## src/rtl/vga_scan_timing.sv

```systemverilog
// ============================================================================
//  Module   : vga_scan_timing
//  Purpose  : 640x480@60 raster timing with sync, blanking and a sprite window.
//             Optional VGA_BLINK_EN gates is_in_pixel with a 64-frame blink.
//  Revision : 1.0  initial release
// ============================================================================
`default_nettype none

module vga_scan_timing #(
    parameter int CLK_DIV  = 4,
    parameter int H_VIS    = 640,
    parameter int H_FP     = 16,
    parameter int H_SYNC   = 96,
    parameter int H_BP     = 48,
    parameter int V_VIS    = 480,
    parameter int V_FP     = 10,
    parameter int V_SYNC   = 2,
    parameter int V_BP     = 33,
    parameter int SYNC_POL = 0,
    parameter int WIN_X    = 0,
    parameter int WIN_Y    = 0,
    parameter int WIN_W    = 336,
    parameter int WIN_H    = 40
) (
    input  logic       CLK,
    input  logic       RST,
    output logic       pix_tick,
    output logic [9:0] hc,
    output logic [9:0] vc,
    output logic       hsync,
    output logic       vsync,
    output logic       video_on,
    output logic       is_in_pixel,
    output logic [9:0] win_hc,
    output logic [9:0] win_vc,
    output logic       frame_start
);

    localparam int         c_H_TOTAL  = H_VIS + H_FP + H_SYNC + H_BP;
    localparam int         c_V_TOTAL  = V_VIS + V_FP + V_SYNC + V_BP;
    localparam logic [3:0] c_DIV_LAST = 4'(CLK_DIV - 1);
    localparam logic [9:0] c_H_LAST   = 10'(c_H_TOTAL - 1);
    localparam logic [9:0] c_V_LAST   = 10'(c_V_TOTAL - 1);
    localparam logic [10:0] c_H_VIS   = 11'(H_VIS);
    localparam logic [10:0] c_V_VIS   = 11'(V_VIS);
    localparam logic [10:0] c_HS_BEG  = 11'(H_VIS + H_FP);
    localparam logic [10:0] c_HS_END  = 11'(H_VIS + H_FP + H_SYNC);
    localparam logic [10:0] c_VS_BEG  = 11'(V_VIS + V_FP);
    localparam logic [10:0] c_VS_END  = 11'(V_VIS + V_FP + V_SYNC);
    localparam logic [11:0] c_WX      = 12'(WIN_X);
    localparam logic [11:0] c_WY      = 12'(WIN_Y);
    localparam logic [11:0] c_WW      = 12'(WIN_W);
    localparam logic [11:0] c_WH      = 12'(WIN_H);
    localparam logic        c_SYNC_ON = (SYNC_POL != 0) ? 1'b1 : 1'b0;
`ifdef VGA_BLINK_EN
    localparam logic        c_PIX_RST = 1'b0;
`else
    localparam logic        c_PIX_RST = (WIN_X == 0 && WIN_Y == 0 && WIN_W > 0 &&
                                         WIN_H > 0 && H_VIS > 0 && V_VIS > 0) ? 1'b1 : 1'b0;
`endif

    logic [3:0] div_q, div_d;
    logic       tick_q, tick_d;
    logic [9:0] hc_q, hc_d;
    logic [9:0] vc_q, vc_d;
    logic       hsync_q, hsync_d;
    logic       vsync_q, vsync_d;
    logic       video_q, video_d;
    logic       pix_q, pix_d;
    logic [9:0] whc_q, whc_d;
    logic [9:0] wvc_q, wvc_d;
    logic       fs_q, fs_d;
`ifdef VGA_BLINK_EN
    logic [5:0] frm_q, frm_d;
`endif

    logic [10:0] w_hx, w_vx;
    logic [11:0] w_dx, w_dy;
    logic        w_in_win;

    always_comb begin
        div_d  = (div_q == c_DIV_LAST) ? 4'd0 : div_q + 4'd1;
        tick_d = (div_d == c_DIV_LAST);
        hc_d   = hc_q;
        vc_d   = vc_q;
        fs_d   = 1'b0;
        if (tick_q) begin
            if (hc_q == c_H_LAST) begin
                hc_d = 10'd0;
                if (vc_q == c_V_LAST) begin
                    vc_d = 10'd0;
                    fs_d = 1'b1;
                end else begin
                    vc_d = vc_q + 10'd1;
                end
            end else begin
                hc_d = hc_q + 10'd1;
            end
        end

        // Decode from next-state counters so outputs line up with hc/vc.
        w_hx     = {1'b0, hc_d};
        w_vx     = {1'b0, vc_d};
        hsync_d  = (w_hx >= c_HS_BEG && w_hx < c_HS_END) ? c_SYNC_ON : ~c_SYNC_ON;
        vsync_d  = (w_vx >= c_VS_BEG && w_vx < c_VS_END) ? c_SYNC_ON : ~c_SYNC_ON;
        video_d  = (w_hx < c_H_VIS) && (w_vx < c_V_VIS);

        // Offsets go negative (MSB set) left of / above the window.
        w_dx     = {1'b0, w_hx} - c_WX;
        w_dy     = {1'b0, w_vx} - c_WY;
        w_in_win = video_d && !w_dx[11] && (w_dx < c_WW) && !w_dy[11] && (w_dy < c_WH);
        whc_d    = w_in_win ? w_dx[9:0] : 10'd0;
        wvc_d    = w_in_win ? w_dy[9:0] : 10'd0;
`ifdef VGA_BLINK_EN
        frm_d    = fs_d ? frm_q + 6'd1 : frm_q;
        pix_d    = w_in_win && frm_d[5];
`else
        pix_d    = w_in_win;
`endif
    end

    always_ff @(posedge CLK or posedge RST) begin
        if (RST) begin
            div_q   <= 4'd0;
            tick_q  <= 1'b0;
            hc_q    <= 10'd0;
            vc_q    <= 10'd0;
            hsync_q <= ~c_SYNC_ON;
            vsync_q <= ~c_SYNC_ON;
            video_q <= 1'b1;
            pix_q   <= c_PIX_RST;
            whc_q   <= 10'd0;
            wvc_q   <= 10'd0;
            fs_q    <= 1'b0;
        end else begin
            div_q   <= div_d;
            tick_q  <= tick_d;
            hc_q    <= hc_d;
            vc_q    <= vc_d;
            hsync_q <= hsync_d;
            vsync_q <= vsync_d;
            video_q <= video_d;
            pix_q   <= pix_d;
            whc_q   <= whc_d;
            wvc_q   <= wvc_d;
            fs_q    <= fs_d;
        end
    end

`ifdef VGA_BLINK_EN
    always_ff @(posedge CLK or posedge RST) begin
        if (RST) begin
            frm_q <= 6'd0;
        end else begin
            frm_q <= frm_d;
        end
    end
`endif

    assign pix_tick    = tick_q;
    assign hc          = hc_q;
    assign vc          = vc_q;
    assign hsync       = hsync_q;
    assign vsync       = vsync_q;
    assign video_on    = video_q;
    assign is_in_pixel = pix_q;
    assign win_hc      = whc_q;
    assign win_vc      = wvc_q;
    assign frame_start = fs_q;

endmodule

`default_nettype wire

```

## config.mk

```make
export PLATFORM = asap7
export DESIGN_NAME = vga_scan_timing
export DESIGN_NICKNAME = d
export VERILOG_FILES = /design/src/rtl/vga_scan_timing.sv
export SDC_FILE = /design/constraint.sdc
export NUM_CORES = 1
export LEC_CHECK = 0
export ABC_AREA = 1
export BUFFER_PORTS_ARGS = -buffer_cell BUFx2_ASAP7_75t_R
export CAP_MARGIN = 25
export CORE_MARGIN = 0.5
export CORE_UTILIZATION = 31
export CORNER = BC
export CTS_BUF_LIST = BUFx4_ASAP7_75t_R BUFx8_ASAP7_75t_R
export DETAILED_ROUTE_END_ITERATION = 6
export PLACE_DENSITY_LB_ADDON = 0.08
export SYNTH_ARGS = -nofsm -noshare
export SYNTH_HDL_FRONTEND = slang
export SYNTH_SLANG_ARGS = --single-unit
export TNS_END_PERCENT = 100
```

## constraint.sdc

```tcl
# times in ps, capacitances in fF
create_clock -name CLK -period 250 [get_ports CLK]
set_input_delay 50 -clock CLK [delete_from_list [all_inputs] [get_ports CLK]]
set_output_delay 50 -clock CLK [all_outputs]
set_load 2 [all_outputs]
```

## Word-level counts from Yosys, hierarchy flattened

Cells that the tools add are included.

- $add $sub $neg: 3
- Magnitude comparators: 8
- Eq/ne operators: 4
- Muxes and demuxes: 13
- Reductions and logical operators: 5

Operators with widths:

| kind | count |
|---|---|
| two-way mux 10 bit | 7 |
| less-than comparator 10 x 9 -> 1 bit (second input constant) | 3 |
| adder 10 x 1 -> 10 bit (second input constant) | 2 |
| equality test 10 bit (second input constant) | 2 |
| less-than comparator 10 bit (second input constant) | 2 |
| greater-or-equal comparator 10 bit (second input constant) | 1 |
| greater-or-equal comparator 10 x 9 -> 1 bit (second input constant) | 1 |
| less-than comparator 10 x 6 -> 1 bit (second input constant) | 1 |
| equality test 4 x 2 -> 1 bit (second input constant) | 2 |
| logical AND 1 bit | 5 |
| two-way mux 1 bit | 5 |
| adder 4 x 1 -> 4 bit (second input constant) | 1 |
| two-way mux 4 bit | 1 |

- Flip-flop bits (word level): 50
- Input port bits: 2
- Output and inout port bits: 46
- Word-level logic and storage cells: 44

## Logic depth before layout (Yosys ltp)

Gate-level depths: netlist of run 1.

- Depth after elaboration: 9
- Mapped depth: 11
- Mapped depth without buffers: 10

## Worst setup path after synthesis of run 1

No wires, ideal clock.

- Path kind: flip-flop to flip-flop
- Start: reg hc_q[0] (netlist: hc[0])
- End: reg whc_q[6] (netlist: win_hc[6])
- Setup time: 7.7 ps
- Arrival: 234.2 ps
- Path slack: 8.2 ps
- Stages on the path, launching flop included: 11
- Path buffers: 1
- Cell sequence: DFFASRHQNx1 NOR2x2 NAND2x2 NOR2x2 NAND2x2 OAI21x1 NOR2x2 NOR2x2 NAND3x2 BUFx12f NOR3x2

- Longest elaborated chain between the ends: 8

RTL lines:

| what | RTL line | source |
|---|---|---|
| start, declared | 64 | `logic [9:0] hc_q, hc_d;` |
| start signal, assigned | 126 | `hc_q <= 10'd0;` |
| start signal, assigned | 138 | `hc_q <= hc_d;` |
| adder 10 x 1 -> 10 bit or equality test 10 bit (tied branches) | 97, 88 |  |
| two-way mux 10 bit * | 88 | `if (hc_q == c_H_LAST) begin` |
| two-way mux 10 bit * | 87 | `if (tick_q) begin` |
| via hc_d[9] | 64 |  |
| less-than comparator 10 bit | 106 | `video_d = (w_hx < c_H_VIS) && (w_vx < c_V_VIS);` |
| logical AND 1 bit | 106 |  |
| logical AND 1 bit * (2 in series) | 111 | `w_in_win = video_d && !w_dx[11] && (w_dx < c_WW) && !w_dy[11] && (w_dy < c_WH);` |
| two-way mux 10 bit * | 112 | `whc_d = w_in_win ? w_dx[9:0] : 10'd0;` |
| via whc_d[6] | 70 | `logic [9:0] whc_q, whc_d;` |
| end signal, assigned | 144 | `whc_q <= whc_d;` |
| end, declared | 70 |  |

Mark *: on every way through the listed nets, which the timed path passes. The rest lies on a longest branch.

## Worst setup path in the final report of run 1

- Start: reg hc_q[8] (netlist: hc[8])
- End: reg wvc_q[2] (netlist: win_vc[2])

- Longest elaborated chain between the ends: 8

RTL lines:

| what | RTL line | source |
|---|---|---|
| adder 10 x 1 -> 10 bit or equality test 10 bit (tied branches) | 97, 88 |  |
| two-way mux 10 bit * | 88 |  |
| two-way mux 10 bit * | 87 |  |
| via hc_d[9] | 64 |  |
| less-than comparator 10 bit | 106 |  |
| logical AND 1 bit | 106 |  |
| logical AND 1 bit * (2 in series) | 111 |  |
| two-way mux 10 bit * | 113 | `wvc_d = w_in_win ? w_dy[9:0] : 10'd0;` |
| via wvc_d[2] | 71 | `logic [9:0] wvc_q, wvc_d;` |
| end signal, assigned | 145 | `wvc_q <= wvc_d;` |
| end, declared | 71 |  |

Marks and branches as above.

==> flow_metrics.tcl, run 1 <==
set metrics [dict create \
    status "completed" \
    wl_per_cell_microns 1.442 \
    synth_area_leaders "DFFASRHQNx1, NOR3x2, INVx1, NOR2x2, NAND2x1" \
    grt_max_degree 15 \
    synth_common_cells "INVx1, DFFASRHQNx1, NAND2x1, NOR2x2, NOR2x1" \
    die_x_microns 12.21 \
    wl_microns 652 \
    setup_viol 0 \
    syn_area_sq_um 38.96 \
    numPortBuffers 42 \
    drtIter0Drc 17 \
    drv_cap 0 \
    final_util 0.3899 \
    cts.clk_slew.worst_paths_ps 21 \
    yosys_warnings 1 \
    post-route-period-util 0.9712 \
    synth_cell_type_count 28 \
    yosysTopAreaCellShare 0.4379 \
    hpwlAfterDp_microns 549.7 \
    synthCells 262 \
    m4_usage 0.01847 \
    yosys.area.top_type "DFFASRHQNx1" \
    clock_sinks 45 \
    ir_worst_vdd_mv 3.938 \
    cts_buffers 5 \
    r2r-start "hc[8]$_DFF_PP0_" \
    grt_util_all_layers 0.05780 \
    cts_resized 0 \
    reg2reg_to "win_vc[2]$_DFF_PP0_" \
    drive_gt1_frac 0.3432 \
    row_count 41 \
    busiest_layer "M2" \
    swShare 0.3175 \
    drcViolationCount 0 \
    worst_pin_slew_ps 98.18 \
    dpl_cell_area_sq_um 47.14 \
    clk_latency_ps 44 \
    initial_core_util 0.3164 \
    firstDrtPassIters 2 \
    drv_slew 0 \
    antenna_cells 0 \
    fin_nets 371 \
    postCtsSetupBuffers 0 \
    synth.most_common_cell "INVx1" \
    htreeDepth 2 \
    die-area_sq_um 149.1 \
    finalHoldViolCount 0 \
    crit_fanout 6 \
    post_drt_via_cell_ratio 5.069 \
    ant_nets 0 \
    r2r_slack_ps 7 \
    internal_power_uw 227.1 \
    avgSynthCellArea_sq_um 0.1487 \
    grt_pass1_wl_microns 1063 \
    critPathLaunch "hc[8]$_DFF_PP0_" \
    period_needed_ps 242.8 \
    fmax_mhz 4119 \
    worstSetupEndpoint "win_vc[2]$_DFF_PP0_" \
    dieHeight_microns 12.21 \
    cp_data_required_time_ps 288 \
    areaGrowthSynthToFinish_pct 23.24 \
    grt_pass1_vias 2103 \
    yosys_register_bits 45 \
    cts_tree "built" \
    ys.flop_type "DFFASRHQNx1" \
    power.density_nw_per_um2 6932 \
    end_kind "register" \
    async_reset_ff_frac 1.000 \
    comb_power_share 0.046 \
    num_vias 2291 \
    rsz0062_at_grt "yes" \
    clock-skew-final_ps 3.064 \
    core_area_sq_um 123.1 \
    seqPwrFrac 0.488 \
    m2_usage 0.1405 \
    p_switching_uw 105.7 \
    worstRegToRegCells 10 \
    final_cell_area_sq_um 48.01 \
    cp_data_arrival_time_ps 281 \
    critical_path.startpoint_type "register" \
    seq_area_frac_synth 0.4379 \
    overflow 0 \
    slew_headroom 0.6932 \
    grt_use_m3 0.1063 \
    pwr-share-clk 0.465 \
    worst-setup-path-type "register to register" \
    hold_path.class "input port to async pin" \
    root_buffer "BUFx4" \
    ctsHoldBuffers 0 \
    clockBufferDepth 2 \
    top_level_ports 48 \
    leakagePower_nw 24.71 \
    place_congestion 0.5456 \
]
[cell usage in the layout (no fill, tap or decap), drive strengths merged]
cell type	count
AND2	10
AND3	4
AND4	3
AO21	4
AOI21	7
BUF	68
DFFASRHQN	45
INV	73
NAND2	26
NAND3	8
NOR2	27
NOR3	18
OA21	1
OA211	1
OAI21	11
OR2	2
OR4	2
TIEHI	45
TIELO	5
XOR2	10
[kinds of logic (layout without fill, tap and decap cells)]
kind of cell | count (synthesis) | count (layout) | synth area share
AO/OA/AOI/OAI | 24 | 24 | 0.06849
buffers and inverters | 81 | 141 | 0.1126
XOR/XNOR | 10 | 10 | 0.04117
AND/OR/NAND/NOR | 100 | 100 | 0.3376
flip-flops | 45 | 45 | 0.4379
other | 2 | 50 | 0.002246
[registers in the layout (all words and copies together), names as in the netlist]
name / count
hc: 10
vc: 10
win_hc: 9
win_vc: 6
div_q: 4
frame_start: 1
hsync: 1
is_in_pixel: 1
pix_tick: 1
video_on: 1
vsync: 1
[final cells by class]
cell class,count,area [sq um]
tie,50,2.187
multi-input combinational,134,17.42
clock buffer,6,0.6124
inverter,71,3.178
fill,672,75.13
timing repair buffer,62,4.986
sequential,45,17.06
tap,82,2.391
clock inverter,2,0.1750
[routing by layer]
layer	routed length, microns	up-vias
M7	0	-
M6	0	0
M5	23	0
M4	37	29
M3	302	77
M2	289	1265
M1	-	920
[how the worst min path moves through the flow]
stage,slack [ps],endpoint,cells past startpoint,start
6_report,25,win_hc[5]$_DFF_PP0_,2,RST
5_1_grt,26,win_hc[7]$_DFF_PP0_,2,RST
4_1_cts,26,win_hc[8]$_DFF_PP0_,2,RST
3_5_place_dp,40,div_q[0]$_DFF_PP0_,0,div_q[0]$_DFF_PP0_
3_3_place_gp,40,div_q[0]$_DFF_PP0_,0,div_q[0]$_DFF_PP0_
2_1_floorplan,36,div_q[0]$_DFF_PP0_,0,div_q[0]$_DFF_PP0_
[power groups by stage]
| stage | registers, mW | logic (mW) | clock network (mW) |
|---|---|---|---|
| after global routing | 0.162 | 0.0170 | 0.167 |
| after floorplan | 0.168 | 0.0135 | 0 |
| after CTS | 0.162 | 0.0156 | 0.161 |
| final | 0.162 | 0.0155 | 0.155 |
| after global placement | 0.168 | 0.0155 | 0 |
| after detailed placement | 0.168 | 0.0156 | 0 |
[worst max-delay path: stages (launching register included)]
cell and delay (ps):
DFFASRHQNx1 53, INVx2 14, NAND2x1 16, NOR3x2 22, NAND2x2 26, OAI21x1 17
NOR2x2 16, NOR2x2 11, NAND3x2 16, BUFx3 27, NOR3x2 14
[stage by stage]
step	instances	setup WS [ps]	hold slack [ps]	TNS [ps]	power, mW
floorplan	310	8.159	36.19	0	0.1814
global placement	443	13.05	39.72	0	0.1833
detailed placement	443	10.25	39.78	0	0.1834
CTS	451	6.970	25.52	0	0.3387
global route	452	-0.6088	25.72	-1.272	0.3462
finish	452	7.212	24.80	0	0.3328
Power figures use the tool's default switching activity.
==> inputs of run 2 (changes only) <==
Settings changed: PLACE_DENSITY set to 0.52, PLACE_DENSITY_LB_ADDON 0.08 to not set.
==> flow_metrics.tcl, run 2 (synthesis gave the netlist of run 1 again) <==
set metrics [dict create \
    status "completed" \
    core_area_sq_um 123.1 \
    final_cell_area_sq_um 48.08 \
    post-route-period-util 0.9567 \
    n_fill_cell 639 \
    internal_power_uw 217.8 \
    layout_commonest_cell "INVx1" \
    final_cell_mix "INVx1, DFFASRHQNx1, TIEHIx1" \
    setup_viol 0 \
    top_level_ports 48 \
    cp_cell_sequence "NOR2x2 > NAND2x2 > NOR2x2 > NAND3x1 > XOR2x2 > NOR2x2 > NAND3x2 > BUFx4f > NOR3x1" \
    row_count 41 \
    drcViolationCount 0 \
    numPortBuffers 42 \
    overflow 0 \
    worstSetupEndpoint "win_hc[2]$_DFF_PP0_" \
    post_drt_via_cell_ratio 5.177 \
    hold_path.class "input port to async pin" \
    critical_path.startpoint_type "register" \
    dpl_cell_area_sq_um 46.90 \
    slowest_stage "DFFASRHQNx1" \
    die_x_microns 12.21 \
    ir_worst_vdd_mv 2.904 \
    worstRegToRegCells 9 \
    firstDrtPassIters 2 \
    clk_latency_ps 43 \
    critical_path.max_stage_delay_ps 50 \
    ctsHoldBuffers 0 \
    rsz0062_at_grt "no" \
    seqPwrFrac 0.505 \
    r2r_slack_ps 11 \
    worst_pin_slew_ps 66.70 \
    root_buffer "BUFx4" \
    comb_power_share 0.046 \
    final_util 0.3905 \
    critPathTopFamily "simple AND/OR/NAND/NOR gates" \
    power.density_nw_per_um2 6687 \
    grt_util_all_layers 0.05666 \
    wl_microns 644 \
    drv_slew 0 \
    period_needed_ps 239.2 \
    reg2reg_to "win_hc[2]$_DFF_PP0_" \
    hpwlAfterDp_microns 539.7 \
    multiInputGateArea_sq_um 17.48 \
    drive_gt1_frac 0.3477 \
    worst-setup-path-type "register to register" \
    crit_top_cell "NOR2x2" \
    initial_core_util 0.3164 \
    crit_fanout 9 \
    antenna_cells 0 \
    drv_cap 0 \
    critPathLaunch "pix_tick$_DFF_PP0_" \
    clock-skew-final_ps 2.871 \
    cts_buffers 5 \
    place_congestion 0.5073 \
    cts_tree "built" \
    hold_ws_ps 18.31 \
    grt_pass1_wl_microns 1065 \
    wl_per_cell_microns 1.422 \
    num_vias 2345 \
    pwr-share-clk 0.449 \
    cts.clk_slew.worst_paths_ps 19 \
    dpl_worst_slack_ps -0.03686 \
    final_cells 453 \
    cp_data_required_time_ps 288 \
    crit_cells 9 \
    grt_pass1_vias 2232 \
    setup_tns_ps 0 \
    swShare 0.3226 \
    p_switching_uw 103.7 \
    crit_buf_inv 1 \
    seqCellArea_sq_um 17.06 \
    postLayoutSetupSlackWorst_ps 10.83 \
    drtIter0Drc 18 \
    clock_sinks 45 \
    clockBufferDepth 2 \
    finalHoldViolCount 0 \
    leakagePower_nw 24.97 \
    grt_max_degree 19 \
    dieHeight_microns 12.21 \
    die-area_sq_um 149.1 \
    totalPowerFinal_uw 321.6 \
    fin_nets 372 \
    htreeDepth 2 \
    fmax_mhz 4181 \
    r2r-start "pix_tick$_DFF_PP0_" \
    dp_cells 441 \
    ant_nets 0 \
    areaGrowthSynthToFinish_pct 23.43 \
    end_kind "register" \
    cp_data_arrival_time_ps 277 \
    slew_headroom 0.7916 \
]
[run 2: cell types whose count changed in the layout (fill, tap and decap cells not counted), sizes merged]
cell and change:
INV +1
[run 2: worst min-delay path by stage]
stage / end / slack [ps] / cells after the start
finish: win_vc[4]$_DFF_PP0_ / 18 / 2
global route: vc[2]$_DFF_PP0_ / 18 / 2
CTS: win_hc[7]$_DFF_PP0_ / 19 / 2
detailed placement: div_q[0]$_DFF_PP0_ / 41 / 0
global placement: div_q[0]$_DFF_PP0_ / 40 / 0
floorplan: div_q[0]$_DFF_PP0_ / 36 / 0
[run 2: worst register-to-register path: stages, from the launching register on]
cell,delay (ps)
DFFASRHQNx1,50
NOR2x2,18
NAND2x2,21
NOR2x2,19
NAND3x1,23
XOR2x2,32
NOR2x2,11
NAND3x2,16
BUFx4f,26
NOR3x1,17
[run 2: power groups by stage]
stage,clock network [mW],logic [mW],registers (mW)
final,0.144,0.0147,0.163
after global routing,0.154,0.0163,0.162
after CTS,0.148,0.0147,0.163
after detailed placement,0,0.0147,0.168
after global placement,0,0.0146,0.168
after floorplan,0,0.0135,0.168
[run 2: repair_timing]
item,in CTS,in global routing
pin swaps,0,1
setup buffers,2,2
resized for setup,0,3
endpoints found under the setup margin,7,9
[run 2: layer usage]
| layer | vias to the layer above | track usage | wire, microns |
|---|---|---|---|
| M1 | 923 | - | - |
| M2 | 1315 | 0.1315 | 272 |
| M3 | 75 | 0.1123 | 315 |
| M4 | 32 | 0.01419 | 34 |
| M5 | 0 | 0.02021 | 22 |
| M6 | 0 | 0 | 0 |
| M7 | - | 0 | 0 |
[run 2: layout make-up]
cell class,instances,share of cell area
clock inverters,3,0.004245
clock buffers,5,0.01061
flip-flops and latches,45,0.3548
repair buffers,63,0.1055
well taps,82,0.04973
inverters,71,0.06610
multi-input cells,134,0.3636
tie cells,50,0.04548
==> inputs of run 3 (changes only) <==
Clock period 250 ps to 261 ps, I/O delays scaled along.
==> flow_metrics.tcl, run 3 (synthesis gave the netlist of run 1 again) <==
set metrics [dict create \
    hpwlAfterDp_microns 542.5 \
    firstDrtPassIters 4 \
    drtIter0Drc 22 \
    critical_path.startpoint_type "register" \
    grt_max_degree 26 \
    clockBufferDepth 2 \
    post-route-period-util 0.9451 \
    initial_core_util 0.3164 \
    drcViolationCount 0 \
    crit_top_cell "NOR2x2" \
    hold_path.class "input port to async pin" \
    rsz0062_at_grt "no" \
    setup_viol 0 \
    drive_gt1_frac 0.3324 \
    crit_buf_inv 1 \
    die_x_microns 12.21 \
    drv_slew 0 \
    ir_worst_vdd_mv 3.967 \
    leakagePower_nw 23.95 \
    areaGrowthSynthToFinish_pct 21.86 \
    clock-skew-final_ps 2.515 \
    critPathTopFamily "simple AND/OR/NAND/NOR gates" \
    period_needed_ps 246.7 \
    drv_cap 0 \
    antenna_cells 0 \
    wl_microns 649 \
    wl_per_cell_microns 1.455 \
    critical_path.max_stage_delay_ps 54 \
    clk_latency_ps 43 \
    grt_util_all_layers 0.05828 \
    slowest_stage "DFFASRHQNx1" \
    cp_data_arrival_time_ps 284 \
    end_kind "register" \
    clock_sinks 45 \
    place_congestion 0.5112 \
    crit_fanout 9 \
    ant_nets 0 \
    status "completed" \
    root_buffer "BUFx4" \
    cts_resized 0 \
    postCtsSetupBuffers 0 \
    final_cell_mix "INVx1, DFFASRHQNx1, TIEHIx1" \
    grt_pass1_vias 2211 \
    top_level_ports 48 \
    post_drt_via_cell_ratio 5.173 \
    power.density_nw_per_um2 6761 \
    ctsHoldBuffers 0 \
    worst_pin_slew_ps 61.08 \
    row_count 41 \
    cts.clk_slew.worst_paths_ps 19 \
    fmax_mhz 4054 \
    dieHeight_microns 12.21 \
    setup_tns_ps 0 \
    core_area_sq_um 123.1 \
    htreeDepth 2 \
    overflow 0 \
    finalHoldViolCount 0 \
    fin_nets 365 \
    slew_headroom 0.8091 \
    cts_tree "built" \
    cp_data_required_time_ps 299 \
    grt_pass1_wl_microns 1093 \
    worst-setup-path-type "register to register" \
    cts_buffers 5 \
    layout_commonest_cell "INVx1" \
    numPortBuffers 42 \
    final_util 0.3855 \
    num_vias 2307 \
    die-area_sq_um 149.1 \
    cp_cell_sequence "NOR2x2 > NAND2x2 > NOR2x2 > NAND2x2 > OAI21x1 > NOR2x2 > NOR2x2 > NAND3x2 > BUFx4f > NOR3x1" \
]
[run 3: worst register-to-register path, delay by kind of cell, from the launching register on]
kind / cells / stage delay (ps)
AO/OA/AOI/OAI: 1 / 17
buffers and inverters: 1 / 26
flip-flops: 1 / 54
AND/OR/NAND/NOR: 8 / 145
[run 3: worst paths after layout]
kind / start / to / slack (ps) / cells after the start
min in group CLK: div_q[0]$_DFF_PP0_ / div_q[0]$_DFF_PP0_ / 39 / 0
worst max register to register: pix_tick$_DFF_PP0_ / win_hc[2]$_DFF_PP0_ / 14 / 10
max in group asynchronous: RST / video_on$_DFF_PP1_ / 192 / 3
worst max-delay path: pix_tick$_DFF_PP0_ / win_hc[2]$_DFF_PP0_ / 14 / 10
worst min register to register: div_q[0]$_DFF_PP0_ / div_q[0]$_DFF_PP0_ / 39 / 0
worst min-delay path: RST / win_hc[4]$_DFF_PP0_ / 29 / 3
[run 3: per-layer routing]
layer	wire (microns)	track usage	part of all wire
M7	0	0	0
M4	38	0.01687	0.059
M6	0	0	0
M3	318	0.1152	0.49
M2	267	0.1341	0.41
M5	24	0.02021	0.037
[run 3: area by class of cell]
type,count,area [sq um]
clock buffers,7,0.7144
multi-input cells,134,17.42
tie cells,50,2.187
repair buffers,56,4.432
flip-flops and latches,45,17.06
well taps,82,2.391
clock inverters,1,0.08748
inverters,71,3.178
fillers,640,75.67
[run 3: report_power, final]
part / total, mW / internal, mW / leakage [nW] / switching [mW]
Combinational: 0.0138 / 0.00109 / 18.6 / 0.0126
Sequential: 0.156 / 0.156 / 4.76 / 0
Clock: 0.151 / 0.0666 / 0.598 / 0.0849
[run 3: metrics by stage]
stage	power (mW)	hold slack (ps)	instance area [sq um]	setup slack, ps	cells
finish	0.3209	29.32	47.47	14.33	446
global route	0.3331	30.51	47.47	1.236	446
CTS	0.3236	30.82	47.44	9.220	446
detailed placement	0.1744	40.33	46.64	12.29	438
global placement	0.1743	39.95	46.64	15.64	438
floorplan	0.1738	36.19	41.06	19.16	310
